<file path="config.mk">
export PLATFORM = asap7
export DESIGN_NAME = step_sequencer
export DESIGN_NICKNAME = d
export VERILOG_FILES = /design/src/rtl/step_sequencer.sv
export SDC_FILE = /design/constraint.sdc
export NUM_CORES = 1
export LEC_CHECK = 0
export BUFFER_PORTS_ARGS = -buffer_cell BUFx2_ASAP7_75t_R
export CAP_MARGIN = 20
export CORE_ASPECT_RATIO = 1.75
export CORE_MARGIN = 2.5
export CORE_UTILIZATION = 48
export CORNER = BC
export CTS_BUF_LIST = BUFx16f_ASAP7_75t_R
export CTS_CLUSTER_DIAMETER = 50
export DETAILED_ROUTE_END_ITERATION = 16
export PLACE_DENSITY = 0.83
export SLEW_MARGIN = 20
export SYNTH_ARGS = -nofsm -noshare
export SYNTH_HDL_FRONTEND = slang
export SYNTH_SLANG_ARGS = --single-unit
</file>
<file path="constraint.sdc">
# times in ps, capacitances in fF
create_clock -name clk -period 180 [get_ports clk]
set_input_delay 27 -clock clk [delete_from_list [all_inputs] [get_ports clk]]
set_output_delay 27 -clock clk [all_outputs]
set_load 0.5 [all_outputs]
</file>
<file path="src/rtl/step_sequencer.sv">
// Microcode T-state sequencer: steps 0..7 through a 3-to-8 decoder, with stall,
// early end-of-instruction, halt at instruction boundaries and a retired-instruction counter.
module step_sequencer #(
  parameter int CNT_W = 8
) (
  input  logic             clk,
  input  logic             rst,
  input  logic             run,
  input  logic             stall,
  input  logic             end_step,
  input  logic             halt,
  input  logic             resume,
  output logic             a,
  output logic             b,
  output logic             c,
  output logic             g1,
  output logic             g2a,
  output logic             g2b,
  output logic [2:0]       step,
  output logic             halted,
  output logic             instr_done,
  output logic [CNT_W-1:0] instr_count
);

  typedef enum logic [1:0] {IDLE, RUN, HALT} state_t;

  localparam logic [CNT_W-1:0] CNT_ONE = {{(CNT_W-1){1'b0}}, 1'b1};

  state_t state;
  logic   halt_pending;
  logic   boundary;

  assign {a, b, c} = step;

  always_comb begin
    boundary = end_step || (step == 3'd7);
  end

  always_ff @(posedge clk) begin
    if (rst) begin
      state        <= IDLE;
      step         <= '0;
      g1           <= 1'b0;
      g2a          <= 1'b1;
      g2b          <= 1'b1;
      halted       <= 1'b0;
      instr_done   <= 1'b0;
      instr_count  <= '0;
      halt_pending <= 1'b0;
    end else begin
      instr_done <= 1'b0;
      case (state)
        IDLE: begin
          if (run) begin
            state <= RUN;
            step  <= '0;
            g1    <= 1'b1;
            g2a   <= 1'b0;
            g2b   <= 1'b0;
          end
        end
        RUN: begin
          if (stall) begin
            // stalled edge: step frozen, decoder disabled next cycle, halt still latched
            g2a <= 1'b1;
            if (halt) halt_pending <= 1'b1;
          end else begin
            g2a <= 1'b0;
            if (boundary) begin
              step        <= '0;
              instr_done  <= 1'b1;
              instr_count <= instr_count + CNT_ONE;
              if (halt_pending || halt) begin
                state        <= HALT;
                g1           <= 1'b0;
                g2a          <= 1'b1;
                g2b          <= 1'b1;
                halted       <= 1'b1;
                halt_pending <= 1'b0;
              end
            end else begin
              step <= step + 3'd1;
              if (halt) halt_pending <= 1'b1;
            end
          end
        end
        HALT: begin
          if (resume) begin
            state  <= RUN;
            step   <= '0;
            g1     <= 1'b1;
            g2a    <= 1'b0;
            g2b    <= 1'b0;
            halted <= 1'b0;
          end
        end
        default: state <= IDLE;
      endcase
    end
  end

endmodule
</file>
==> flow_metrics.env, run 1 <==
export IMPL_number_of_distinct_library_cell_variants_in_the_gate_level_netlist_after_synthesis=23
export IMPL_reg2reg_depth=5
export IMPL_area_delta_synth_final_pct=34.22
export IMPL_synth_ff_latch_count=19
export IMPL_floorplan_core_area_sq_um=26.97
export IMPL_clk_path_buf_depth=2
export IMPL_io_buffers=25
export IMPL_synth_area_leader_cell="DFFHQNx1"
export IMPL_ff2ff_setup_slack_ps=10
export IMPL_critical_path_arrival_ps=188
export IMPL_htreeDepth=1
export IMPL_global_route_peak_usage_layer="M3"
export IMPL_antenna_cell_count=0
export IMPL_worst_setup_path_end_kind="register"
export IMPL_grt_pass1_wl_microns=467
export IMPL_critical_path_startpoint_type="register"
export IMPL_post_route_cell_area_sq_um=18.53
export IMPL_post_route_cells_drive_above_1_share_pct=38.36
export IMPL_numClockSinks=19
export IMPL_numCtsBuffers=3
export IMPL_slew_violations=0
export IMPL_critPathLaunch="step[1]"
export IMPL_detailed_place_area_sq_um=17.53
export IMPL_critical_path_class="reg2reg"
export IMPL_rsz_0062_raised_after_global_routing="no"
export IMPL_chipHeight_microns=12.10
export IMPL_crit_end="instr_count[6]"
export IMPL_totalWireLength_microns=291
export IMPL_rows=25
export IMPL_tritoncts_clock_tree="built"
export IMPL_final_setup_tns_ps=0
export IMPL_synth_async_reset_ratio_pct=0
export IMPL_commonest_register_cell_after_synthesis="DFFHQNx1"
export IMPL_synth_cell_area_sq_um=13.81
export IMPL_fill_cells=150
export IMPL_regToRegEndpoint="instr_count[6]"
export IMPL_period_needed_ps=169.7
export IMPL_vdd_ir_drop_worst_mv=8.510
export IMPL_netlist_area_leader_share_pct=40.13
export IMPL_worst_skew_late_latency_ps=28
export IMPL_grt_start_max_net_pins=12
export IMPL_clk_transition_reported_paths_ps=8
export IMPL_dr_pass1_iters=2
export IMPL_starting_density_of_the_core_pct=51.19
export IMPL_max_slew_margin_pct=81.78
export IMPL_drv_cap=0
export IMPL_ctsResizeCount=0
export IMPL_grtUsagem2_pct=5.506
export IMPL_pre_cts_slack_ps=8.381
export IMPL_antenna_left=0
export IMPL_via_count=1043
export IMPL_synth_sequential_area_ratio_pct=40.13
export IMPL_report_final_setup_viol=0
export IMPL_grt_m3_usage_pct=6.870
export IMPL_remaining_drc_errors=0
export IMPL_drt_vias_per_instance=5.321
export IMPL_synthesis_instances=113
export IMPL_globalplace_congestion=0.5107
export IMPL_final_hold_viol_count=0
export IMPL_ys_top_cells_by_area="DFFHQNx1 40%, INVx1 7.3%, NAND2x1 5.1%, OR3x1 5.1%, AND3x1 4.4%"
export IMPL_hold_slack_ps=16.82
export IMPL_grt_overflow=0
export IMPL_wire_per_inst_microns=1.485
export IMPL_synth_net_count=120
export IMPL_clock_skew_ps=1.422
export IMPL_grtUsageTotal_pct=3.324
export IMPL_first_global_vias=1034
export IMPL_floorplan_die_area_sq_um=109.5
export IMPL_num_nets_final=154
export IMPL_hold_fix_buffers_at_cts=0
export IMPL_yosysWarningCount=1
export IMPL_powerDensity_nw_per_um2=23570
export IMPL_finalWorstSetupSlack_ps=10.26
export IMPL_cts_root_buffer="BUFx16f"
export IMPL_chipWidth_microns=9.054
export IMPL_static_leakage_power_nw=11.85
export IMPL_run_status="completed"
export IMPL_required_ps=198
export IMPL_worstMarginPinSlew_ps=58.30
export IMPL_finalCritPeriodShare_pct=94.30
export IMPL_fmaxAchievable_ghz=5.891
export IMPL_drt_first_iter_violations=30
export IMPL_synthesis_area_per_instance_sq_um=0.1222
export IMPL_design_portCount=26
export IMPL_worst_hold_path_type="in2reg"
export IMPL_place_hpwl_microns=244.7
export IMPL_r2r_start="step[1]"
export IMPL_critical_path_max_fanout=9
export IMPL_post_cts_setup_driven_buffer_insertion_count=0
export IMPL_gr_usage_m4_pct=2.608
-- layout by cell type, fill, tap and decap left out --
cell / count
BUFx2: 25
INVx1: 24
DFFHQNx1: 19
BUFx3: 10
OR3x1: 8
NAND2x1: 8
AND3x1: 7
AO21x1: 7
AOI21x1: 4
OR2x2: 3
OAI21x1: 3
OR4x1: 3
XNOR2x2: 3
AND2x2: 3
OA21x2: 3
NOR2x1: 3
BUFx16f: 3
OR5x1: 2
OR4x2: 2
AO22x1: 1
AO31x2: 1
AO211x2: 1
AND3x2: 1
OR3x4: 1
AOI221x1: 1
-- metrics by stage --
| stage | std cells | power [mW] | util, % |
|---|---|---|---|
| finish | 196 | 0.4368 | 68.70 |
| global route | 196 | 0.4451 | 68.70 |
| CTS | 196 | 0.4371 | 68.70 |
| detailed placement | 192 | 0.2240 | 64.97 |
| global placement | 192 | 0.2234 | 64.97 |
| floorplan | 113 | 0.2092 | - |
-- Yosys cell counts (2+ instances only) --
master    instances
INVx1            23
DFFHQNx1         19
NAND2x1           8
OR3x1             8
AND3x1            7
AO21x1            7
BUFx2             6
AOI21x1           4
AND2x2            3
NOR2x1            3
OA21x2            3
OAI21x1           3
OR2x2             3
OR4x1             3
XNOR2x2           3
OR4x2             2
OR5x1             2
-- cell type report --
cell class | count | area [sq um] | area share (%)
Clock buffer | 3 | 0.9623 | 5.193
Multi-Input combinational cell | 65 | 6.823 | 36.82
Tap cell | 50 | 1.458 | 7.868
Timing Repair Buffer | 35 | 2.697 | 14.56
Clock inverter | 1 | 0.04374 | 0.2360
Sequential cell | 19 | 5.540 | 29.90
Inverter | 23 | 1.006 | 5.429
-- registers in the layout, indices dropped and copies added (netlist names) --
register and cells:
instr_done 1, g2a 1, step 3, g1 1, state 2, halted 1
instr_count 8, g2b 1, halt_pending 1
-- where the power goes --
group	internal (mW)	leakage (nW)	total, mW	switching, mW
Combinational	0.0227	7.79	0.0484	0.0257
Clock	0.153	0.995	0.216	0.0629
Sequential	0.168	3.07	0.172	0.00389
-- worst min path at each step --
| stage | endpoint | depth (start not counted) | from |
|---|---|---|---|
| 5_1_grt | step[1] | 2 | rst |
| 6_report | step[1] | 2 | rst |
| 3_3_place_gp | halt_pending | 2 | halt_pending |
| 4_1_cts | g1 | 2 | rst |
| 2_1_floorplan | state[1] | 2 | stall |
| 3_5_place_dp | halt_pending | 2 | halt_pending |
-- routing by layer --
metal,vias to the layer above,wire length (microns)
M1,434,-
M2,545,91
M3,51,144
M4,13,42
M5,0,12
M6,0,0
M7,-,0
-- critical path: stages (launching register included) --
cell and delay (ps):
DFFHQNx1 38, OR3x1 25, AO211x2 27, OR5x1 39
NAND2x1 10, AND3x2 21
-- kinds of logic (layout without fill, tap and decap cells) --
family / count (synthesis) / in the layout / synth area share (%)
xor gates and xnor gates: 3 / 3 / 3.485
and+or+nand+nor: 41 / 41 / 27.56
DFF: 19 / 19 / 40.13
AOI/OAI and AO/OA: 21 / 21 / 18.37
buffers and inverters: 29 / 62 / 10.45
Note: power is estimated with default switching activity, not from simulation.
==> run 2: changes to the inputs <==
--- a/config.mk
+++ b/config.mk
@@ -8,7 +8,7 @@
 export BUFFER_PORTS_ARGS = -buffer_cell BUFx2_ASAP7_75t_R
 export CAP_MARGIN = 20
 export CORE_ASPECT_RATIO = 1.75
-export CORE_MARGIN = 2.5
+export CORE_MARGIN = 3
 export CORE_UTILIZATION = 48
 export CORNER = BC
 export CTS_BUF_LIST = BUFx16f_ASAP7_75t_R
==> flow_metrics.env, run 2 (same netlist as run 1, synthesis figures left out) <==
export IMPL_multi_input_comb_area_sq_um=6.823
export IMPL_grt_overflow=0
export IMPL_via_count=1037
export IMPL_chipWidth_microns=10.05
export IMPL_antenna_left=0
export IMPL_design_portCount=26
export IMPL_final_hold_viol_count=0
export IMPL_worst_setup_path_end_kind="register"
export IMPL_reg_top3="instr_count: 8 flops, step: 3 flops, state: 2 flops"
export IMPL_seq_power_share_pct=39.2
export IMPL_mostFrequentLayoutCell="BUFx2"
export IMPL_chipHeight_microns=13.10
export IMPL_crit_chain="OR3x1 > AO211x2 > OR5x1 > NAND2x1 > AND3x2"
export IMPL_drt_first_iter_violations=29
export IMPL_report_final_setup_viol=0
export IMPL_globalplace_congestion=0.4992
export IMPL_combinationalPowerShare_pct=11.1
export IMPL_internal_power_mw=0.3449
export IMPL_floorplan_die_area_sq_um=131.7
export IMPL_ctsResizeCount=0
export IMPL_critPathLaunch="step[1]"
export IMPL_min_delay_start="rst"
export IMPL_rsz_0062_raised_after_global_routing="no"
export IMPL_finalCritPeriodShare_pct=92.26
export IMPL_drv_cap=0
export IMPL_max_ffs_per_register=8
export IMPL_detailed_place_area_sq_um=17.53
export IMPL_final_setup_tns_ps=0
export IMPL_vdd_ir_drop_worst_mv=8.861
export IMPL_ff_latch_area_sq_um=5.540
export IMPL_clk_path_buf_depth=2
export IMPL_final_cell_mix="25 x BUFx2, 23 x INVx1, 19 x DFFHQNx1"
export IMPL_run_status="completed"
export IMPL_p_switching_mw=0.09408
export IMPL_htreeDepth=1
export IMPL_worst_hold_path_type="in2reg"
export IMPL_post_cts_setup_driven_buffer_insertion_count=0
export IMPL_worst_path_buf_inv=0
export IMPL_max_slew_margin_pct=81.60
export IMPL_fill_cells=157
export IMPL_critical_path_arrival_ps=185
export IMPL_powerDensity_nw_per_um2=23670
export IMPL_ff2ff_setup_slack_ps=14
export IMPL_grt_start_max_net_pins=12
export IMPL_num_nets_final=154
export IMPL_wire_per_inst_microns=1.602
export IMPL_cts_root_buffer="BUFx16f"
export IMPL_numClockSinks=19
export IMPL_period_needed_ps=166.1
export IMPL_fmaxAchievable_ghz=6.022
export IMPL_critical_path_startpoint_type="register"
export IMPL_worstHoldPathCells=2
export IMPL_worst_skew_late_latency_ps=28
export IMPL_tritoncts_clock_tree="built"
export IMPL_hold_fix_buffers_at_cts=0
export IMPL_totalWireLength_microns=314
export IMPL_dr_pass1_iters=4
export IMPL_grt_pass1_wl_microns=491
export IMPL_wl_m2_microns=89
export IMPL_r2r_start="step[1]"
export IMPL_post_route_cell_area_sq_um=18.55
export IMPL_required_ps=199
export IMPL_place_hpwl_microns=270.2
export IMPL_rows=25
export IMPL_reg2reg_depth=5
export IMPL_post_route_cells_drive_above_1_share_pct=39.04
export IMPL_critical_path_max_fanout=8
export IMPL_numCtsBuffers=3
export IMPL_clk_transition_reported_paths_ps=8
export IMPL_min_to="state[1]"
export IMPL_cpMaxStageDelayCell="OR5x1"
export IMPL_slew_violations=0
export IMPL_grtUsageTotal_pct=2.983
export IMPL_first_global_vias=1078
export IMPL_worstMarginPinSlew_ps=58.88
export IMPL_top_register="instr_count"
export IMPL_switching_share_pct=21.43
export IMPL_starting_density_of_the_core_pct=51.19
export IMPL_io_buffers=25
export IMPL_route_m4_wl_microns=50
export IMPL_clock_skew_ps=1.254
export IMPL_antenna_cell_count=0
export IMPL_critical_path_class="reg2reg"
export IMPL_static_leakage_power_nw=11.87
export IMPL_m3RoutedLength_microns=157
export IMPL_floorplan_core_area_sq_um=26.97
export IMPL_area_delta_synth_final_pct=34.32
export IMPL_path_delay_family="simple AND/OR/NAND/NOR gates"
export IMPL_regToRegEndpoint="instr_count[6]"
export IMPL_cpPeakStageDelay_ps=38
export IMPL_power_clock_fraction_pct=49.7
export IMPL_drt_vias_per_instance=5.291
export IMPL_remaining_drc_errors=0
==> run 2: changes by cell type in the layout (fill, tap and decap cells not counted) <==
cell / delta
INVx1: -1
INVx2: +1
==> run 2: worst reg2reg max path: stages (launching register included) <==
cell	delay, ps
DFFHQNx1	38
OR3x1	25
AO211x2	25
OR5x1	39
NAND2x1	10
AND3x2	21
==> run 2: metal layers <==
| layer | GRT usage (%) | vias to the layer above | share of wire [%] |
|---|---|---|---|
| M7 | 0 | - | 0 |
| M4 | 2.840 | 15 | 16 |
| M6 | 0 | 0 | 0 |
| M5 | 1.151 | 0 | 5.1 |
| M2 | 3.954 | 539 | 28 |
| M3 | 6.639 | 49 | 50 |
| M1 | - | 434 | - |
==> run 2: metrics by stage <==
step | power, mW | cells | hold slack [ps] | setup WS (ps) | util, %
5_1_grt | 0.4478 | 196 | 18.02 | 11.86 | 68.76
3_5_place_dp | 0.2244 | 192 | 45.40 | 10.43 | 64.97
2_1_floorplan | 0.2092 | 113 | 34.12 | 1.871 | -
3_3_place_gp | 0.2234 | 192 | 45.24 | 13.54 | 64.97
6_report | 0.4389 | 196 | 17.18 | 13.93 | 68.76
4_1_cts | 0.4406 | 196 | 17.07 | 14.42 | 68.76
==> run 2: layout make-up <==
cell class / instances / area share (%)
flip-flops and latches: 19 / 29.87
well taps: 50 / 7.862
clock buffers: 3 / 5.189
inverters: 23 / 5.425
clock inverters: 1 / 0.3145
multi-input cells: 65 / 36.79
repair buffers: 35 / 14.54
==> run 2: worst max path at each step <==
stage	to	cells past startpoint	slack [ps]
6_report	instr_count[6]	5	14
5_1_grt	instr_count[7]	5	12
4_1_cts	instr_count[6]	5	14
3_5_place_dp	instr_count[7]	5	10
3_3_place_gp	instr_count[6]	5	14
2_1_floorplan	instr_count[6]	5	2
==> run 2: power by group through the flow <==
stage	logic [mW]	clock network (mW)	registers [mW]
finish	0.0486	0.218	0.172
global route	0.0513	0.224	0.172
CTS	0.0490	0.219	0.172
detailed placement	0.0487	0	0.176
global placement	0.0479	0	0.176
floorplan	0.0340	0	0.175
==> run 3: changes to the inputs <==
--- a/config.mk
+++ b/config.mk
@@ -9,12 +9,12 @@
 export CAP_MARGIN = 20
 export CORE_ASPECT_RATIO = 1.75
 export CORE_MARGIN = 3
-export CORE_UTILIZATION = 48
+export CORE_UTILIZATION = 23
 export CORNER = BC
 export CTS_BUF_LIST = BUFx16f_ASAP7_75t_R
 export CTS_CLUSTER_DIAMETER = 50
 export DETAILED_ROUTE_END_ITERATION = 16
-export PLACE_DENSITY = 0.83
+export PLACE_DENSITY = 0.51
 export SLEW_MARGIN = 20
 export SYNTH_ARGS = -nofsm -noshare
 export SYNTH_HDL_FRONTEND = slang
==> flow_metrics.env, run 3 (same netlist as run 1, synthesis figures left out) <==
export IMPL_run_status="completed"
export IMPL_final_setup_tns_ps=0
export IMPL_max_slew_margin_pct=82.28
export IMPL_total_power_mw=0.4366
export IMPL_clk_path_buf_depth=2
export IMPL_max_ffs_per_register=8
export IMPL_critical_path_startpoint_type="register"
export IMPL_top_register="instr_count"
export IMPL_drt_vias_per_instance=4.525
export IMPL_critical_path_class="reg2reg"
export IMPL_period_needed_ps=167.6
export IMPL_grt_pass1_wl_microns=493
export IMPL_powerDensity_nw_per_um2=22600
export IMPL_chipHeight_microns=16.25
export IMPL_mostFrequentLayoutCell="BUFx2"
export IMPL_totalWireLength_microns=316
export IMPL_reg_top3="instr_count: 8 flops, step: 3 flops, state: 2 flops"
export IMPL_antenna_cell_count=0
export IMPL_grtUsageTotal_pct=2.074
export IMPL_numCtsBuffers=3
export IMPL_clock_skew_ps=1.175
export IMPL_worstMarginPinSlew_ps=56.69
export IMPL_design_portCount=26
export IMPL_place_hpwl_microns=274.9
export IMPL_vdd_ir_drop_worst_mv=8.414
export IMPL_worst_hold_path_type="in2reg"
export IMPL_chipWidth_microns=11.86
export IMPL_cts_root_buffer="BUFx16f"
export IMPL_drv_cap=0
export IMPL_finalCritPeriodShare_pct=93.13
export IMPL_rsz_0062_raised_after_global_routing="no"
export IMPL_antenna_left=0
export IMPL_hold_slack_ps=17.04
export IMPL_grt_overflow=0
export IMPL_clk_transition_reported_paths_ps=8
export IMPL_numClockSinks=19
export IMPL_slew_violations=0
export IMPL_hold_fix_buffers_at_cts=0
export IMPL_detailed_place_area_sq_um=18.31
export IMPL_dr_pass1_iters=2
export IMPL_worst_skew_late_latency_ps=28
export IMPL_starting_density_of_the_core_pct=23.70
export IMPL_htreeDepth=1
export IMPL_critical_path_max_fanout=9
export IMPL_m3RoutedLength_microns=153
export IMPL_grt_start_max_net_pins=12
export IMPL_post_route_cell_area_sq_um=19.32
export IMPL_post_route_cells_drive_above_1_share_pct=38.78
export IMPL_num_nets_final=155
export IMPL_floorplan_core_area_sq_um=58.26
export IMPL_top_signal_layer_used="M5"
export IMPL_wl_m2_microns=104
export IMPL_first_global_vias=1031
export IMPL_final_cell_mix="25 x BUFx2, 24 x INVx1, 19 x DFFHQNx1"
export IMPL_globalplace_congestion=0.4950
export IMPL_area_delta_synth_final_pct=39.92
export IMPL_fmaxAchievable_ghz=5.965
export IMPL_remaining_drc_errors=0
export IMPL_route_m4_wl_microns=48
export IMPL_final_hold_viol_count=0
export IMPL_worst_setup_path_end_kind="register"
export IMPL_floorplan_die_area_sq_um=192.6
export IMPL_drt_first_iter_violations=31
export IMPL_via_count=1000
export IMPL_ctsResizeCount=0
export IMPL_wire_per_inst_microns=1.430
export IMPL_rows=37
export IMPL_critical_path_arrival_ps=187
export IMPL_report_final_setup_viol=0
export IMPL_tritoncts_clock_tree="built"
export IMPL_post_cts_setup_driven_buffer_insertion_count=0
export IMPL_static_leakage_power_nw=11.94
export IMPL_io_buffers=25
export IMPL_required_ps=199
==> run 3: changes by cell type in the layout (fill, tap and decap cells not counted), sizes merged <==
cell and delta:
BUF +1
==> run 3: critical path, cell delays in order (launching register included) <==
cell	delay [ps]
DFFHQNx1	37
OR3x1	25
AO211x2	27
OR5x1	39
NAND2x1	10
AND3x2	21
==> run 3: metal layers <==
| layer | up-vias | track usage [%] |
|---|---|---|
| M5 | 0 | 0.6841 |
| M3 | 36 | 4.290 |
| M2 | 515 | 3.392 |
| M4 | 13 | 1.788 |
| M7 | - | 0 |
| M1 | 436 | - |
| M6 | 0 | 0 |
==> run 3: final cells by class <==
class,count,area [sq um]
sequential,19,5.540
clock inverter,1,0.04374
fill,312,38.94
inverter,23,1.006
clock buffer,3,0.9623
tap,74,2.158
multi-input combinational,65,6.823
timing repair buffer,36,2.785
==> run 3: path summary, 6_finish.rpt <==
kind	start	endpoint	slack (ps)	depth (start not counted)
hold / removal	rst	state[1]	17	2
setup reg to reg	step[1]	instr_count[6]	12	5
setup / recovery	step[1]	instr_count[6]	12	5
hold reg to reg	halted	halted	46	1
==> run 3: through the flow <==
step | utilization, % | std cells | setup WS (ps)
3_3_place_gp | 31.43 | 217 | 11.08
3_5_place_dp | 31.43 | 217 | 7.897
4_1_cts | 33.16 | 221 | 11.43
6_report | 33.16 | 221 | 12.36
5_1_grt | 33.16 | 221 | 7.185
2_1_floorplan | - | 113 | 1.871
==> run 3: report_power, final <==
group | total [mW] | switching (mW) | internal, mW
combinational | 0.0492 | 0.0256 | 0.0236
sequential | 0.172 | 0.00385 | 0.168
clock | 0.215 | 0.0619 | 0.153
